--- src/rtl/exp_job_dispatcher.sv ---
// Job FIFO and launcher for the exponent core; returns tagged results.
// Optional watchdog: define EXPDISP_TIMEOUT_EN.
module exp_job_dispatcher #(
    parameter int DEPTH = 4,
    parameter int TMO   = 255
) (
    input  logic                      clk,
    input  logic                      reset,
    input  logic                      in_valid,
    output logic                      in_ready,
    input  logic signed [16:0]        in_x,
    input  logic [7:0]                in_y,
    output logic                      core_start,
    output logic signed [16:0]        core_x,
    output logic [7:0]                core_y,
    input  logic                      core_ready,
    input  logic signed [16:0]        core_rout,
    output logic                      res_valid,
    input  logic                      res_ready,
    output logic signed [16:0]        res_data,
    output logic [7:0]                res_tag,
    output logic [$clog2(DEPTH):0]    fifo_count,
    output logic                      res_err
);

    localparam int AW = $clog2(DEPTH);

    typedef enum logic [1:0] {
        IDLE,
        LAUNCH,
        WAIT_BUSY,
        WAIT_DONE
    } state_t;

    state_t             state;
    logic signed [16:0] mem_x [DEPTH];
    logic [7:0]         mem_y [DEPTH];
    logic [AW-1:0]      wr_ptr;
    logic [AW-1:0]      rd_ptr;
    logic [AW:0]        count;
    logic [7:0]         tag;
    logic               push;
    logic               go;
    logic               done;
    logic               drain;
    logic               tmo_hit;

    assign in_ready   = (count != (AW+1)'(DEPTH));
    assign push       = in_valid && in_ready;
    assign go         = (state == IDLE) && (count != '0) && core_ready
                        && (!res_valid || res_ready);
    assign done       = (state == WAIT_DONE) && core_ready;
    assign drain      = res_valid && res_ready;
    assign fifo_count = count;

`ifdef EXPDISP_TIMEOUT_EN
    localparam logic [7:0] TMO_LAST = 8'(TMO - 1);

    logic [7:0] wdog;

    assign tmo_hit = ((state == WAIT_BUSY) || (state == WAIT_DONE))
                     && (wdog == TMO_LAST);

    always_ff @(posedge clk) begin
        if (!reset) begin
            wdog    <= '0;
            res_err <= 1'b0;
        end else begin
            if (state == LAUNCH)
                wdog <= '0;
            else if ((state == WAIT_BUSY) || (state == WAIT_DONE))
                wdog <= wdog + 8'd1;
            // a real capture wins over a same-cycle timeout
            if (done)
                res_err <= 1'b0;
            else if (tmo_hit)
                res_err <= 1'b1;
        end
    end
`else
    assign tmo_hit = 1'b0;
    // no watchdog in this build, so TMO never takes effect
    assign res_err = 1'b0 & (TMO > 0);
`endif

    always_ff @(posedge clk) begin
        if (push) begin
            mem_x[wr_ptr] <= in_x;
            mem_y[wr_ptr] <= in_y;
        end
    end

    always_ff @(posedge clk) begin
        if (!reset) begin
            state      <= IDLE;
            wr_ptr     <= '0;
            rd_ptr     <= '0;
            count      <= '0;
            tag        <= '0;
            core_start <= 1'b0;
            core_x     <= '0;
            core_y     <= '0;
            res_valid  <= 1'b0;
            res_data   <= '0;
            res_tag    <= '0;
        end else begin
            core_start <= 1'b0;
            if (push)
                wr_ptr <= wr_ptr + 1'b1;
            if (go)
                rd_ptr <= rd_ptr + 1'b1;
            if (push && !go)
                count <= count + 1'b1;
            else if (go && !push)
                count <= count - 1'b1;
            if (drain)
                res_valid <= 1'b0;

            unique case (state)
                IDLE: begin
                    if (go) begin
                        state      <= LAUNCH;
                        core_start <= 1'b1;
                        core_x     <= mem_x[rd_ptr];
                        core_y     <= mem_y[rd_ptr];
                    end
                end
                LAUNCH:    state <= WAIT_BUSY;
                WAIT_BUSY: if (!core_ready) state <= WAIT_DONE;
                WAIT_DONE: state <= WAIT_DONE;
                default:   state <= IDLE;
            endcase

            if (done || tmo_hit) begin
                res_data  <= done ? core_rout : 17'sd0;
                res_tag   <= tag;
                tag       <= tag + 8'd1;
                res_valid <= 1'b1;
                state     <= IDLE;
            end
        end
    end

endmodule

--- config.mk ---
export PLATFORM = asap7
export DESIGN_NAME = exp_job_dispatcher
export DESIGN_NICKNAME = d
export VERILOG_FILES = /design/src/rtl/exp_job_dispatcher.sv
export SDC_FILE = /design/constraint.sdc
export NUM_CORES = 1
export LEC_CHECK = 0
export ABC_CLOCK_PERIOD_IN_PS = 300
export BUFFER_PORTS_ARGS = -buffer_cell BUFx2_ASAP7_75t_R
export CAP_MARGIN = 15
export CORE_UTILIZATION = 45
export CORNER = TC
export CTS_BUF_LIST = BUFx16f_ASAP7_75t_R
export DETAILED_ROUTE_END_ITERATION = 10
export PLACE_DENSITY = 0.66
export SYNTH_ARGS = -nofsm -noshare
export SYNTH_HDL_FRONTEND = slang
export SYNTH_SLANG_ARGS = --single-unit
--- constraint.sdc ---
# times in ps, capacitances in fF
create_clock -name clk -period 300 [get_ports clk]
set_clock_uncertainty 20 [all_clocks]
set_input_delay 15 -clock clk [delete_from_list [all_inputs] [get_ports clk]]
set_output_delay 15 -clock clk [all_outputs]
set_load 5 [all_outputs]
==> metrics.md <==
| Metric | Value |
|---|---|
| Status | completed |
| Leading area contributor after synthesis | DFFHQNx1 |
| Slew Viols, Final | 0 |
| Mapped Nets | 860 |
| Full die area | 297 um2 |
| Vias in the first global route | 6867 |
| Drt pass-1 iters | 4 |
| Post-layout minimum cycle time | just under 300 ps |
| Detailed Route WL | approximately 1900 um |
| Area share of fa/ha/maj cells after synthesis | 0% |
| Xor and xnor area share after synthesis | 1.09% |
| FMAX | 3390 MHz |
| Final setup fails | 0 |
| R2R Path End | mem_x[2][7] |
| Core Box Area | 229 um2 |
| GR peak layer | M2 |
| Clock sinks | 169 |
| CP arrival | 328 ps |
| Worst Max-Slew Pin Slew | 117 ps |
| Required @ worst endpoint | 333 ps |
| Area delta synth->final | 25.9% |
| Initial Utilization | 45.4% |
| Setup WS post-layout | approximately 5.0 ps |
| First-iteration detailed-routing DRC count | about 210 |
| Reg2reg start | fifo_count[1] |
| Port Buffers | 102 |
| GR M4 Demand/Resource | 2.05% |
| Nets@finish | 1092 |
| Vias/cell | between 6 and 7 |
| Max_cap viols | 0 |
| GRT Total Usage | 7.77% |
| Detailed-route DRC error count | 0 |
| Post-layout instance area | around 130 um2 |
| Distinct cells, synth | 26 |
| Setup Slack @ Placement | roughly 13 ps |
| Simple-gate area share of the yosys netlist | 20.7% |
| Hold wc startpoint | core_ready |
| Pwr dens | 21200 mW/mm2 |
| Static Leak | about 120 nW |
| DP HPWL | around 1200 um |
| Worst Hold Class | input port to flop |
| Share of cells above drive strength 1 | just over 40% |
| RSZ-0062 raised after global routing | true |
| Synthesized area | 104 um2 |
| Final period util | a little over nine tenths |
| Commonest non-fill, non-tap cell in the layout | BUFx2 |
| Sequential share of the synthesized area | a little under half |
| Commonest non-fill, non-tap cells in the layout | 244 x BUFx2, 167 x DFFHQNx1, 120 x INVx1 |
| Util after Layout | 57.2% |
| Count of final hold-check violations | 0 |
| CP max FO | 30 |
| M2 Track Usage GR | 17.4% |
| ANT cells | 0 |
| Hold EP | state[0] |
| Largest net degree at the start of global routing | between 40 and 50 |
| Cts bufs inserted | 17 |
| Syn avg cell area | 0.128 um2 |
| Root buf cell | BUFx16f |
| Placed cells | around 990 |
| Post-route ant nets | 0 |
| Finished Layout Cells | between 1000 and 1500 |
| Worst Setup Path Type | flop to flop |
| WHS | a little over 4 ps |
| Die Ht | ~17 um |
| Synth Flop Type | DFFHQNx1 |
| TritonCTS clock tree | done |
| Htree depth | 4 |
| #FFs+latches synth | around 170 |
| Max VDD drop | a little over 0.009 V |
| Deepest clock path buffer count | 2 |
| Compound-gate portion of the synthesized area | 21.0% |
| Filler cells | 1211 |
| Final Wtd Congestion | around 0.53 |
| Max-slew headroom | about 64% |
| Synth Instances | 813 |
| Critical Path Source Type | flop |
| Avg WL per Cell | approximately 1.6 um |
| Worst R2R Setup Slack | 5 ps |
| First-pass GRT wire length | 3060 um |
| Total grt overflow | 0 |
| Clock Latency Late Sink | 60 ps |
| Largest family of logic cells by synthesized area | compound AO/OA/AOI/OAI gates |
| Die extent in x | approximately 17 um |
| Area contributors post-synth | DFFHQNx1 47%, OA211x2 12%, AO21x1 8.6% |
| Row cnt | 56 |
| Crit end category | flop |
| WHS Path Cells | 5 |
| Synth top area share | 47.3% |
| Post-place instance area | 113 um2 |
| Share of flip-flops with an asynchronous set or reset | 0% |
| Worst R2R Path Depth | 7 |
| GR Util M3 | between 10% and 20% |
| Ys Warns | 1 |
| # IOs | 104 |
| Total number of vias | 7169 |
| Worst-path clk slew | 13 ps |
## sequential cells by signal (all words and copies together), names as in the netlist
register / count
core_start: 1
res_valid: 1
core_y: 8
res_tag: 8
wr_ptr: 2
tag: 8
res_data: 17
state: 2
fifo_count: 3
mem_x: 68
core_x: 17
mem_y: 32
rd_ptr: 2
## metal layers
metal | part of all wire [%] | routed length [um] | vias to the layer above
M4 | 5.0 | 94 | 74
M5 | 2.8 | 52 | 0
M7 | 0 | 0 | -
M6 | 0 | 0 | 0
M2 | 43 | 794 | 3752
M3 | 50 | 924 | 238
M1 | - | - | 3105
## Yosys cell counts, types with 6 or more instances
cell type / instances
AND2x2: 7
AND3x1: 8
AO21x1: 103
BUFx2: 41
BUFx3: 7
BUFx4f: 6
DFFHQNx1: 169
INVx1: 120
NAND2x1: 82
NOR2x1: 101
OA211x2: 103
OR3x1: 32
XNOR2x2: 6
## metrics by stage
step,TNS (ps),total power [W]
floorplan,0,0.00188
global placement,0,0.00199
detailed placement,0,0.00200
CTS,0,0.00279
global route,-5.45,0.00287
finish,0,0.00278
## report_power, final
| group | internal, W | total, W | switching (W) | leakage (nW) |
|---|---|---|---|---|
| combinational | 0.000444 | 0.000847 | 0.000403 | 70.3 |
| sequential | 0.00103 | 0.00117 | 0.000135 | 38.3 |
| clock | 0.000457 | 0.000765 | 0.000308 | 11.3 |
## worst max-delay path by stage
stage                  startpoint          end  slack [ps]  cells after the start
CTS                 fifo_count[1]  mem_x[2][5]           5                      7
global route        fifo_count[1]  mem_x[2][5]          -3                      7
finish              fifo_count[1]  mem_x[2][7]           5                      7
global placement           tag[2]       tag[7]          19                      5
detailed placement         tag[2]       tag[7]          13                      5
floorplan                  tag[1]       tag[7]          20                      5
## worst max-delay path: stages, from the launching register on
cell and delay, ps:
DFFHQNx1 67, NAND2x1 28, OA21x2 38, AND3x2 35
BUFx10 29, NOR2x1 16, AO21x1 23, BUFx2 18
## layout make-up
type                            count  area [um2]  area share (%)
Clock buffer                       19        6.09            4.64
Tie cell                            1      0.0437          0.0333
Inverter                          120        5.25            4.00
Timing Repair Buffer              272        21.0            16.0
Sequential cell                   169        49.3            37.6
Tap cell                          112        3.27            2.49
Clock inverter                     13        1.69            1.29
Multi-Input combinational cell    464        44.7            34.0
## cell families (layout without fill, tap and decap cells)
| group | Yosys count | count (layout) |
|---|---|---|
| other | 1 | 1 |
| AO/OA/AOI/OAI | 214 | 214 |
| XOR/XNOR | 7 | 7 |
| buffers and inverters | 179 | 424 |
| AND/OR/NAND/NOR | 243 | 243 |
| flip-flops | 169 | 169 |
## repair_timing
action | in CTS | in global routing
setup endpoints to repair | 0 | 11
setup buffers | 0 | 3
hold buffers | 142 | 0
gates resized for setup | 0 | 6
hold endpoints to repair | 132 | 0
(Power assumes the default switching activity.)
